===== config.mk =====
export PLATFORM = asap7
export DESIGN_NAME = updn_counter_mod
export DESIGN_NICKNAME = d
export VERILOG_FILES = /design/src/rtl/updn_counter_mod.sv
export SDC_FILE = /design/constraint.sdc
export NUM_CORES = 1
export LEC_CHECK = 0
export CORE_AREA = 1.2 1.2 5.3 5.5
export CORNER = TC
export DETAILED_ROUTE_END_ITERATION = 6
export DIE_AREA = 0 0 6.5 6.7
export DONT_BUFFER_PORTS = 1
export PLACE_DENSITY = 0.45
export SETUP_SLACK_MARGIN = 2.0
export SLEW_MARGIN = 25
export SYNTH_ARGS = -nofsm -noshare
export SYNTH_HDL_FRONTEND = slang
export SYNTH_SLANG_ARGS = --single-unit

===== constraint.sdc =====
# times in ps, capacitances in fF
create_clock -name clk -period 419 [get_ports clk]
set_clock_uncertainty 5 [all_clocks]
set_input_delay 104.75 -clock clk [delete_from_list [all_inputs] [get_ports clk]]
set_output_delay 104.75 -clock clk [all_outputs]
set_load 2 [all_outputs]

===== src/rtl/updn_counter_mod.sv =====
// Up/down counter with synchronous load, clamp-to-MAX and a registered boundary flag.
// Boundary mode: wrap by default; define UPDN_CNT_SAT_EN for saturating boundaries.
module updn_counter_mod #(
    parameter int unsigned     WIDTH = 4,
    parameter longint unsigned MAX   = (64'd1 << WIDTH) - 64'd1
) (
    input  logic             clk,
    input  logic             rst,
    input  logic             en,
    input  logic             sel,
    input  logic             load,
    input  logic [WIDTH-1:0] load_val,
    output logic [WIDTH-1:0] out,
    output logic             tc
);

    localparam logic [WIDTH:0]   MAX_EXT = MAX[WIDTH:0];
    localparam logic [WIDTH-1:0] MAX_W   = MAX[WIDTH-1:0];
    localparam logic [WIDTH:0]   ONE_EXT = {{WIDTH{1'b0}}, 1'b1};

    logic [WIDTH-1:0] out_q, out_d;
    logic             tc_q, tc_d;

    logic [WIDTH:0]   up_sum;
    logic [WIDTH:0]   dn_diff;
    logic [WIDTH:0]   load_ext;
    logic [WIDTH-1:0] load_clamped;
    logic             at_top;
    logic             at_bot;

    always_comb begin
        // Widened by one bit so the MAX comparison sees the carry before truncation.
        up_sum       = {1'b0, out_q} + ONE_EXT;
        dn_diff      = {1'b0, out_q} - ONE_EXT;
        load_ext     = {1'b0, load_val};
        at_top       = (up_sum > MAX_EXT);
        at_bot       = (out_q == '0);
        load_clamped = (load_ext > MAX_EXT) ? MAX_W : load_val;
    end

    always_comb begin
        out_d = out_q;
        tc_d  = 1'b0;
        if (load) begin
            out_d = load_clamped;
        end else if (en) begin
            if (sel) begin
                if (at_top) begin
                    tc_d = 1'b1;
`ifdef UPDN_CNT_SAT_EN
                    out_d = MAX_W;
`else
                    out_d = '0;
`endif
                end else begin
                    out_d = up_sum[WIDTH-1:0];
                end
            end else begin
                if (at_bot) begin
                    tc_d = 1'b1;
`ifdef UPDN_CNT_SAT_EN
                    out_d = '0;
`else
                    out_d = MAX_W;
`endif
                end else begin
                    out_d = dn_diff[WIDTH-1:0];
                end
            end
        end
    end

    always_ff @(posedge clk or posedge rst) begin
        if (rst) begin
            out_q <= '0;
            tc_q  <= 1'b0;
        end else begin
            out_q <= out_d;
            tc_q  <= tc_d;
        end
    end

    assign out = out_q;
    assign tc  = tc_q;

endmodule


# Word level (Yosys, flattened, before mapping)
# Index checks and enable logic that the tools add are counted.
# word_totals
wordCells	17
mem_bits_ro	0
regBits	5
ramBits	0
latch_bits	0
n_memories	0
# classes
multipliers	0
add_sub_neg	2
n_bitwise	0
magnitude_cmp	1
n_shift	0
reduce_logical	2
n_div	0
mux	10
eq_ne	0
# op_table
op	n
two-way mux 4 bit	5
adder 4 x 1 -> 5 bit (second input constant)	1
greater-than comparator 5 x 4 -> 1 bit (second input constant)	1
two-way mux 1 bit	5
logical NOT 4 bit	1
subtractor 4 x 1 -> 4 bit (second input constant)	1
nonzero test 2 bit	1

# Longest topological paths before layout
# Gate-level depths: netlist of run 1.
# logic_depth
ltp_word	6
mapped_depth	4

# Worst setup path before layout of run 1
# Ideal clock, no wire load.
# synth_timing
path_type	input-to-reg
start	input port sel
end	register tc_q (netlist: tc)
path_slack_ps	195.3
cell_stages	4
arrival_ps	198.7
cell_sequence	INVx1 -> AND5x1 -> AO21x1 -> AND3x2
# synth_between
elab_chain_len	3
# synth_rtl
element	line_no	rtl
start, declared	10	input logic sel,
two-way mux 1 bit	47	if (sel) begin
two-way mux 1 bit	46	end else if (en) begin
two-way mux 1 bit	44	if (load) begin
net tc_d	22	logic tc_q, tc_d;
end signal, assigned	79	tc_q <= tc_d;
end, declared	22	
# The timed path passes the listed nets, and every way through them passes these cells.
# A chain may end at the register's enable or synchronous reset.

# Worst setup path in the final report of run 1
# layout_timing
start	register out_q[0] (netlist: out[0])
end	output port out[0]
# layout_lines
element	line_no	rtl
start, declared	21	logic [WIDTH-1:0] out_q, out_d;
start signal, assigned	78	out_q <= out_d;
end, declared	13	output logic [WIDTH-1:0] out,
# No word-level cell between the ends.

==> results.yml, run 1 <==
run_status:
  outcome: "finished clean"
critical_path:
  r2r_end: "tc"
  r2r-start: "out[0]"
  worst-path-buf-inv: 1
  arrival_ps: 148
  reg2regPathDepth: 4
  cp.required_ps: 309
  critPathCaptureType: "output pin"
  cp_top_family: "flip-flops"
  cp_slowest_cell: "DFFASRHQNx1"
  worst_setup_path_start_kind: "flip-flop"
  slowest_delay_ps: 91
  cp_max_fo: 6
  path_cells: "INVx5"
  crit_type: "reg2out"
  r2r_setup_slack_ps: 196
final_layout:
  n_antenna_cell: 0
  final_nets: 57
  syn_to_final_growth_pct: 25.6
  fin_util: 0.402
  stdcell_count: 77
  drive_gt1_frac: 0.468
worst_hold_path:
  hp-class: "in2async"
clocking:
  h-tree-depth: 1
  post-cts-setup-buffers: 0
  ctsHoldBuffers: 0
  root_buffer: "BUFx2"
  cts_tree: "done"
  cts_buffer_depth: 2
  post_cts_resized: 0
  cts.clk_slew.worst_paths_ps: 14
  cts-buffers-inserted: 3
  insertion_delay_ps: 37
  cts_sinks: 5
placed_design:
  port_buffers: 0
  gp_congestion: 0.450
  placedCellCount: 73
  dp_hpwl_um: 87.6
grt:
  track_usage: 0.0351
  grt_start_max_net_pins: 8
  grt_pass1_wl_um: 174
  overflow: 0
  first_global_vias: 388
logic_synthesis:
  yosysTopAreaCell: "DFFASRHQNx1"
  postSynthCellCount: 39
  ys_seq_area_frac: 0.361
  avgSynthCellArea_um2: 0.135
  ys_ff_latch: 5
  ys_top_cells_by_area: "DFFASRHQNx1 36%, AND4x2 8.9%, AND2x2 5.0%"
  ys_warn_count: 1
  yosysTopAreaCellShare: 0.361
  synth_cell_types: 23
  synth_area_um2: 5.25
timing:
  setup_viol: 0
  max_slew_margin: 0.735
  slew_viol_final: 0
  hold_violations: 0
  fin_crit_ps: 258
  rsz0062_at_grt: "false"
  fmax_mhz: 3880
  tightest_slew_ps: 84.7
  fin_tns_setup_ps: 0
  post-route-period-util: 0.615
  hold_ws_ps: 52.0
die:
  die_h_um: 6.70
  io_pins: 14
  initial_core_util: 0.320
  dieArea_um2: 43.6
  die_w_um: 6.50
  std_cell_rows: 15
  core_area_um2: 16.4
drt:
  dr.first_iter.drc_count: 7
  drt_wl_total_um: 108
  drc: 0
  first_pass_iters: 2
  num_vias: 388
  ant_nets: 0
  routed_via_density: 5.04
  routedWlPerCell_um: 1.40
job:
  max-cap-violations: 0
power_and_ir_drop:
  p_leak_nw: 4.01
  total_power_mw: 0.0445
  power_per_cell_area_mw_per_mm2: 6750
  vdd_drop_max_uv: 1300
## kinds of logic after synthesis
group | share of synthesized area
AND/OR/NAND/NOR | 0.308
buffers and inverters | 0.0889
AO/OA/AOI/OAI | 0.136
flip-flops | 0.361
XOR/XNOR | 0.0972
other | 0.00833
## stage by stage
step                      setup slack, ps  instance area [um^2]
after floorplan                       195                  5.42
after global placement                193                  6.30
after detailed placement              192                  6.30
after CTS                             161                  6.59
after global routing                  155                  6.59
final                                 161                  6.59
## final cells by class
cell class | count | area, um^2
multi-input cells | 25 | 2.84
fillers | 95 | 9.81
well taps | 30 | 0.875
clock buffers | 4 | 0.292
tie cells | 5 | 0.219
inverters | 8 | 0.467
flip-flops and latches | 5 | 1.90
## layout by cell type (no fill, tap or decap), types with 2 or more instances in the layout
cell type and instances:
AO21x1 3, BUFx2 4, AND2x2 3, DFFASRHQNx1 5
INVx1 4, AND4x2 4, TIEHIx1 5, AND3x2 2
INVx2 2
## where the power goes
part           leakage [nW]  internal, mW  switching, mW
Clock                 0.273       0.00956        0.00645
Combinational          2.88       0.00635        0.00597
Sequential            0.859        0.0133        0.00293
## state kept, by name, summed over array words and instances (netlist names)
signal,count
out,4
tc,1
## routing by layer
| metal | global-route usage | wire, um | up-vias |
|---|---|---|---|
| M1 | - | - | 143 |
| M2 | 0.0542 | 35 | 208 |
| M3 | 0.0648 | 49 | 25 |
| M4 | 0.0242 | 12 | 12 |
| M5 | 0.0329 | 11 | 0 |
| M6 | 0 | 0 | 0 |
| M7 | 0 | 0 | - |
## cells in the mapped netlist
cell and n:
OR4x1 1, XOR2x1 1, XNOR2x1 1, AND3x1 1
OR2x2 1, AND2x2 3, TIEHIx1 1, OAI21x1 1
NOR2x1 1, OR3x1 1, INVx5 1, INVx2 2
OA21x2 1, OA221x2 1, XNOR2x2 1, AND3x2 2
AND5x1 1, AND4x2 4, INVx3 1, DFFASRHQNx1 5
OR4x2 1, AO21x1 3, INVx1 4
## how the worst max path moves through the flow
stage,from,end,slack [ps],cells after the start
floorplan,sel,tc,195,4
global placement,sel,tc,193,4
detailed placement,sel,tc,192,4
CTS,out[0],out[0],161,1
global route,out[0],out[0],155,1
finish,out[0],out[0],161,1
Note: power is estimated with default switching activity, not from simulation.
==> run 2: changes to the inputs <==
--- a/config.mk
+++ b/config.mk
@@ -5,12 +5,13 @@
 export SDC_FILE = /design/constraint.sdc
 export NUM_CORES = 1
 export LEC_CHECK = 0
+export ABC_AREA = 1
 export CORE_AREA = 1.2 1.2 5.3 5.5
 export CORNER = TC
 export DETAILED_ROUTE_END_ITERATION = 6
 export DIE_AREA = 0 0 6.5 6.7
 export DONT_BUFFER_PORTS = 1
-export PLACE_DENSITY = 0.45
+export PLACE_DENSITY = 0.51
 export SETUP_SLACK_MARGIN = 2.0
 export SLEW_MARGIN = 25
 export SYNTH_ARGS = -nofsm -noshare
==> constraint.sdc (replaced) <==
# times in ps, capacitances in fF
create_clock -name clk -period 235 [get_ports clk]
set_clock_uncertainty 5 [all_clocks]
set_input_delay 58.75 -clock clk [delete_from_list [all_inputs] [get_ports clk]]
set_output_delay 58.75 -clock clk [all_outputs]
set_load 2 [all_outputs]
==> results.yml, run 2 <==
final_layout:
  largest_reg_flops: 4
  drive_gt1_frac: 0.235
  syn_to_final_growth_pct: 18.2
  final_nets: 61
  most-common-layout-cells: "5 x INVx1, 5 x OAI21x1, 5 x NAND2x1, 5 x DFFASRHQNx1, 5 x TIEHIx1"
  n_antenna_cell: 0
  stdcell_count: 81
timing:
  setup_ws_ps: 15.7
  rsz0062_at_grt: "false"
  fin_tns_setup_ps: 0
  fin_crit_ps: 219
  fmax_mhz: 4560
  slew_viol_final: 0
  setup_viol: 0
  tightest_slew_ps: 64.4
  hold_ws_ps: 8.25
  post-route-period-util: 0.933
  hold_violations: 0
  max_slew_margin: 0.799
clocking:
  cts_sinks: 5
  h-tree-depth: 1
  cts_tree: "done"
  ctsHoldBuffers: 0
  post-cts-setup-buffers: 0
  insertion_delay_ps: 36
  cts-buffers-inserted: 3
  post_cts_resized: 0
  cts.clk_slew.worst_paths_ps: 12
  root_buffer: "BUFx2"
  cts_buffer_depth: 2
run_status:
  outcome: "finished clean"
logic_synthesis:
  synth_common_cells: "5 x DFFASRHQNx1, 5 x INVx1, 5 x NAND2x1, 5 x OAI21x1, 3 x NOR2x1"
  ys_top_cells_by_area: "DFFASRHQNx1 32%, OAI21x1 9.9%, NAND2x1 7.4%"
  yosysTopAreaCellShare: 0.320
  synthArstFlopShare: 1.00
  dominantRegCellSynth: "DFFASRHQNx1"
  avgSynthCellArea_um2: 0.135
  yosysTopAreaCell: "DFFASRHQNx1"
  ys_seq_area_frac: 0.320
  ys_ff_latch: 5
  postSynthCellCount: 44
  ys_warn_count: 1
  synth_area_um2: 5.92
  synth_cell_types: 20
power_and_ir_drop:
  p_sw_mw: 0.0300
  power_per_cell_area_mw_per_mm2: 11200
  p_int_mw: 0.0483
  power_frac_seq: 0.342
  total_power_mw: 0.0782
  p_leak_nw: 3.76
  p_comb_frac: 0.310
  power.share.clock: 0.349
  vdd_drop_max_uv: 3250
  p_sw_frac: 0.383
critical_path:
  slowest_delay_ps: 82
  worst_setup_path_start_kind: "flip-flop"
  r2r_setup_slack_ps: 16
  r2r_end: "out[2]"
  cp_top_family: "flip-flops"
  r2r-start: "out[0]"
  critPathCaptureType: "flip-flop"
  worst-path-buf-inv: 0
  cp.required_ps: 247
  arrival_ps: 231
  cp.depth: 5
  cp_slowest_cell: "DFFASRHQNx1"
  crit_type: "reg2reg"
  reg2regPathDepth: 5
  path_cells: "NAND2x2 > NOR2x2 > AO21x1 > AND2x2 > OAI21x1"
  cp_max_fo: 4
drt:
  drt_wl_total_um: 110
  num_vias: 379
  dr.first_iter.drc_count: 3
  ant_nets: 0
  first_pass_iters: 2
  drc: 0
  routed_via_density: 4.68
  routedWlPerCell_um: 1.36
placed_design:
  placedCellCount: 77
  dp_slack_ps: 15.2
  port_buffers: 0
  dp_hpwl_um: 94.4
  gp_congestion: 0.456
grt:
  overflow: 0
  grt_pass1_wl_um: 173
  first_global_vias: 393
  grt_start_max_net_pins: 7
  track_usage: 0.0342
die:
  core_area_um2: 16.4
  io_pins: 14
  die_w_um: 6.50
  initial_core_util: 0.361
  dieArea_um2: 43.6
  std_cell_rows: 15
  die_h_um: 6.70
worst_hold_path:
  hp-class: "in2async"
job:
  max-cap-violations: 0
==> run 2: layer usage <==
layer  routed length, um  vias up  global-route usage
M1                     -      148                   -
M2                    36      201              0.0585
M3                    47       24              0.0617
M4                    17        6              0.0359
M5                     8        0              0.0144
M6                     0        0                   0
M7                     0        -                   0
==> run 2: worst max path at each step <==
stage,startpoint,endpoint,slack [ps]
after floorplan,out[0],out[2],26
after global placement,out[0],out[2],19
after detailed placement,out[0],out[2],15
after CTS,out[0],out[2],16
after global routing,out[0],out[2],11
final,out[0],out[2],16
==> run 2: kinds of logic (layout without fill, tap and decap cells) <==
| kind of cell | Yosys count | in the layout | share of synthesized area |
|---|---|---|---|
| AOI/OAI and AO/OA | 14 | 14 | 0.278 |
| and+or+nand+nor | 14 | 14 | 0.249 |
| buffers and inverters | 9 | 12 | 0.116 |
| DFF | 5 | 5 | 0.320 |
| other | 1 | 5 | 0.00739 |
| xor gates and xnor gates | 1 | 1 | 0.0296 |
==> run 2: area by class of cell <==
type / instances / area (um^2)
clock buffers: 4 / 0.292
inverters: 8 / 0.423
fillers: 95 / 9.40
well taps: 30 / 0.875
multi-input cells: 29 / 3.30
tie cells: 5 / 0.219
flip-flops and latches: 5 / 1.90
==> run 2: power by group through the flow <==
stage / logic (mW) / clock network (mW) / registers [mW]
final: 0.0242 / 0.0273 / 0.0267
after global routing: 0.0257 / 0.0294 / 0.0270
after CTS: 0.0245 / 0.0277 / 0.0268
after detailed placement: 0.0245 / 0 / 0.0271
after global placement: 0.0241 / 0 / 0.0271
after floorplan: 0.0244 / 0 / 0.0268
==> run 2: through the flow <==
step           instance area [um^2]  utilization
2_1_floorplan                  6.09            -
3_3_place_gp                   6.71        0.409
3_5_place_dp                   6.71        0.409
4_1_cts                        7.00        0.427
5_1_grt                        7.00        0.427
6_report                       7.00        0.427
==> run 3: changes to the inputs <==
--- a/config.mk
+++ b/config.mk
@@ -11,6 +11,7 @@
 export DETAILED_ROUTE_END_ITERATION = 6
 export DIE_AREA = 0 0 6.5 6.7
 export DONT_BUFFER_PORTS = 1
+export HOLD_SLACK_MARGIN = 10.0
 export PLACE_DENSITY = 0.51
 export SETUP_SLACK_MARGIN = 2.0
 export SLEW_MARGIN = 25
==> results.yml, run 3 (synthesis gave the netlist of run 2 again) <==
run_status:
  outcome: "finished clean"
power_and_ir_drop:
  p_leak_nw: 3.83
  total_power_mw: 0.0785
  vdd_drop_max_uv: 3250
  power_per_cell_area_mw_per_mm2: 11100
placed_design:
  gp_congestion: 0.456
  post_dp_cell_area_um2: 6.71
  port_buffers: 0
  dp_hpwl_um: 94.4
clocking:
  h-tree-depth: 1
  root_buffer: "BUFx2"
  cts_sinks: 5
  insertion_delay_ps: 35
  cts_tree: "done"
  cts-buffers-inserted: 3
  post_cts_resized: 0
  cts_buffer_depth: 2
  cts.clk_slew.worst_paths_ps: 12
critical_path:
  path_cells: "NAND2x2 > NOR2x2 > AO21x1 > AND2x2 > OAI21x1"
  slowest_delay_ps: 82
  cp_top_family: "flip-flops"
  cp.required_ps: 247
  critPathCaptureType: "flip-flop"
  cp_slowest_cell: "DFFASRHQNx1"
  worst_setup_path_start_kind: "flip-flop"
  crit_type: "reg2reg"
  arrival_ps: 231
  cp_max_fo: 4
  worst-path-buf-inv: 0
job:
  max-cap-violations: 0
drt:
  topRoutingLayerUsed: "M5"
  ant_nets: 0
  drt_wl_total_um: 110
  dr.first_iter.drc_count: 3
  wl_m2_um: 37
  first_pass_iters: 2
  dr_wl_m4_um: 17
  routedWlPerCell_um: 1.34
  num_vias: 381
  routed_via_density: 4.65
  drc: 0
  wl_m3_um: 47
timing:
  fin_tns_setup_ps: 0
  setup_viol: 0
  post-route-period-util: 0.933
  hold_violations: 0
  slew_viol_final: 0
  max_slew_margin: 0.799
  fin_crit_ps: 219
  rsz0062_at_grt: "false"
  fmax_mhz: 4560
  tightest_slew_ps: 64.4
die:
  std_cell_rows: 15
  core_area_um2: 16.4
  die_w_um: 6.50
  initial_core_util: 0.361
  dieArea_um2: 43.6
  die_h_um: 6.70
  io_pins: 14
grt:
  track_usage: 0.0346
  first_global_vias: 397
  grt_start_max_net_pins: 7
  overflow: 0
  grt_pass1_wl_um: 175
final_layout:
  drive_gt1_frac: 0.250
  final_area_um2: 7.07
  n_antenna_cell: 0
  regArea_um2: 1.90
  final_nets: 62
  fillers: 98
  largest_reg_flops: 4
  multi_input_area_um2: 3.30
  syn_to_final_growth_pct: 19.5
worst_hold_path:
  hp-class: "in2reg"
run 3: cell count changes in the layout (fill, tap and decap cells not counted):
cell	delta
BUFx2	+1
run 3: per-layer routing:
layer | vias to the layer above | GRT usage
M7 | - | 0
M6 | 0 | 0
M5 | 0 | 0.0144
M4 | 6 | 0.0359
M3 | 24 | 0.0633
M2 | 201 | 0.0585
M1 | 150 | -
run 3: worst paths after layout:
kind | start | endpoint | slack [ps] | depth (start not counted)
worst max-delay path | out[0] | out[2] | 16 | 5
max in group asynchronous | rst | out[2] | 188 | 2
worst min-delay path | load_val[2] | out[2] | 21 | 2
worst min register to register | out[3] | tc | 68 | 2
min in group asynchronous | rst | out[0] | 26 | 2
worst max register to register | out[0] | out[2] | 16 | 5
run 3: report_power, final:
group	internal (mW)	total (mW)	switching [mW]
clock network	0.0170	0.0273	0.0103
registers	0.0225	0.0267	0.00418
logic	0.00892	0.0245	0.0156
total	0.0485	0.0785	0.0300
run 3: layout make-up:
cell class,count,share of cell area
repair buffers,1,0.0103
flip-flops and latches,5,0.268
inverters,8,0.0598
tie cells,5,0.0309
well taps,30,0.124
clock buffers,4,0.0412
multi-input cells,29,0.466
run 3: timing repair:
| item | 4_1_cts | 5_1_grt |
|---|---|---|
| hold endpoints to repair | 5 | 0 |
| endpoints found under the setup margin | 0 | 0 |
| hold buffers | 1 | 0 |
| setup buffers | 0 | 0 |
run 3: through the flow:
stage          setup slack, ps  utilization  hold WS, ps  std cells
2_1_floorplan             26.4            -         43.3         48
3_3_place_gp              19.0        0.409         46.4         77
4_1_cts                   15.9        0.431         20.7         82
3_5_place_dp              15.2        0.409         46.3         77
6_report                  15.7        0.431         20.9         82
5_1_grt                   11.2        0.431         19.8         82
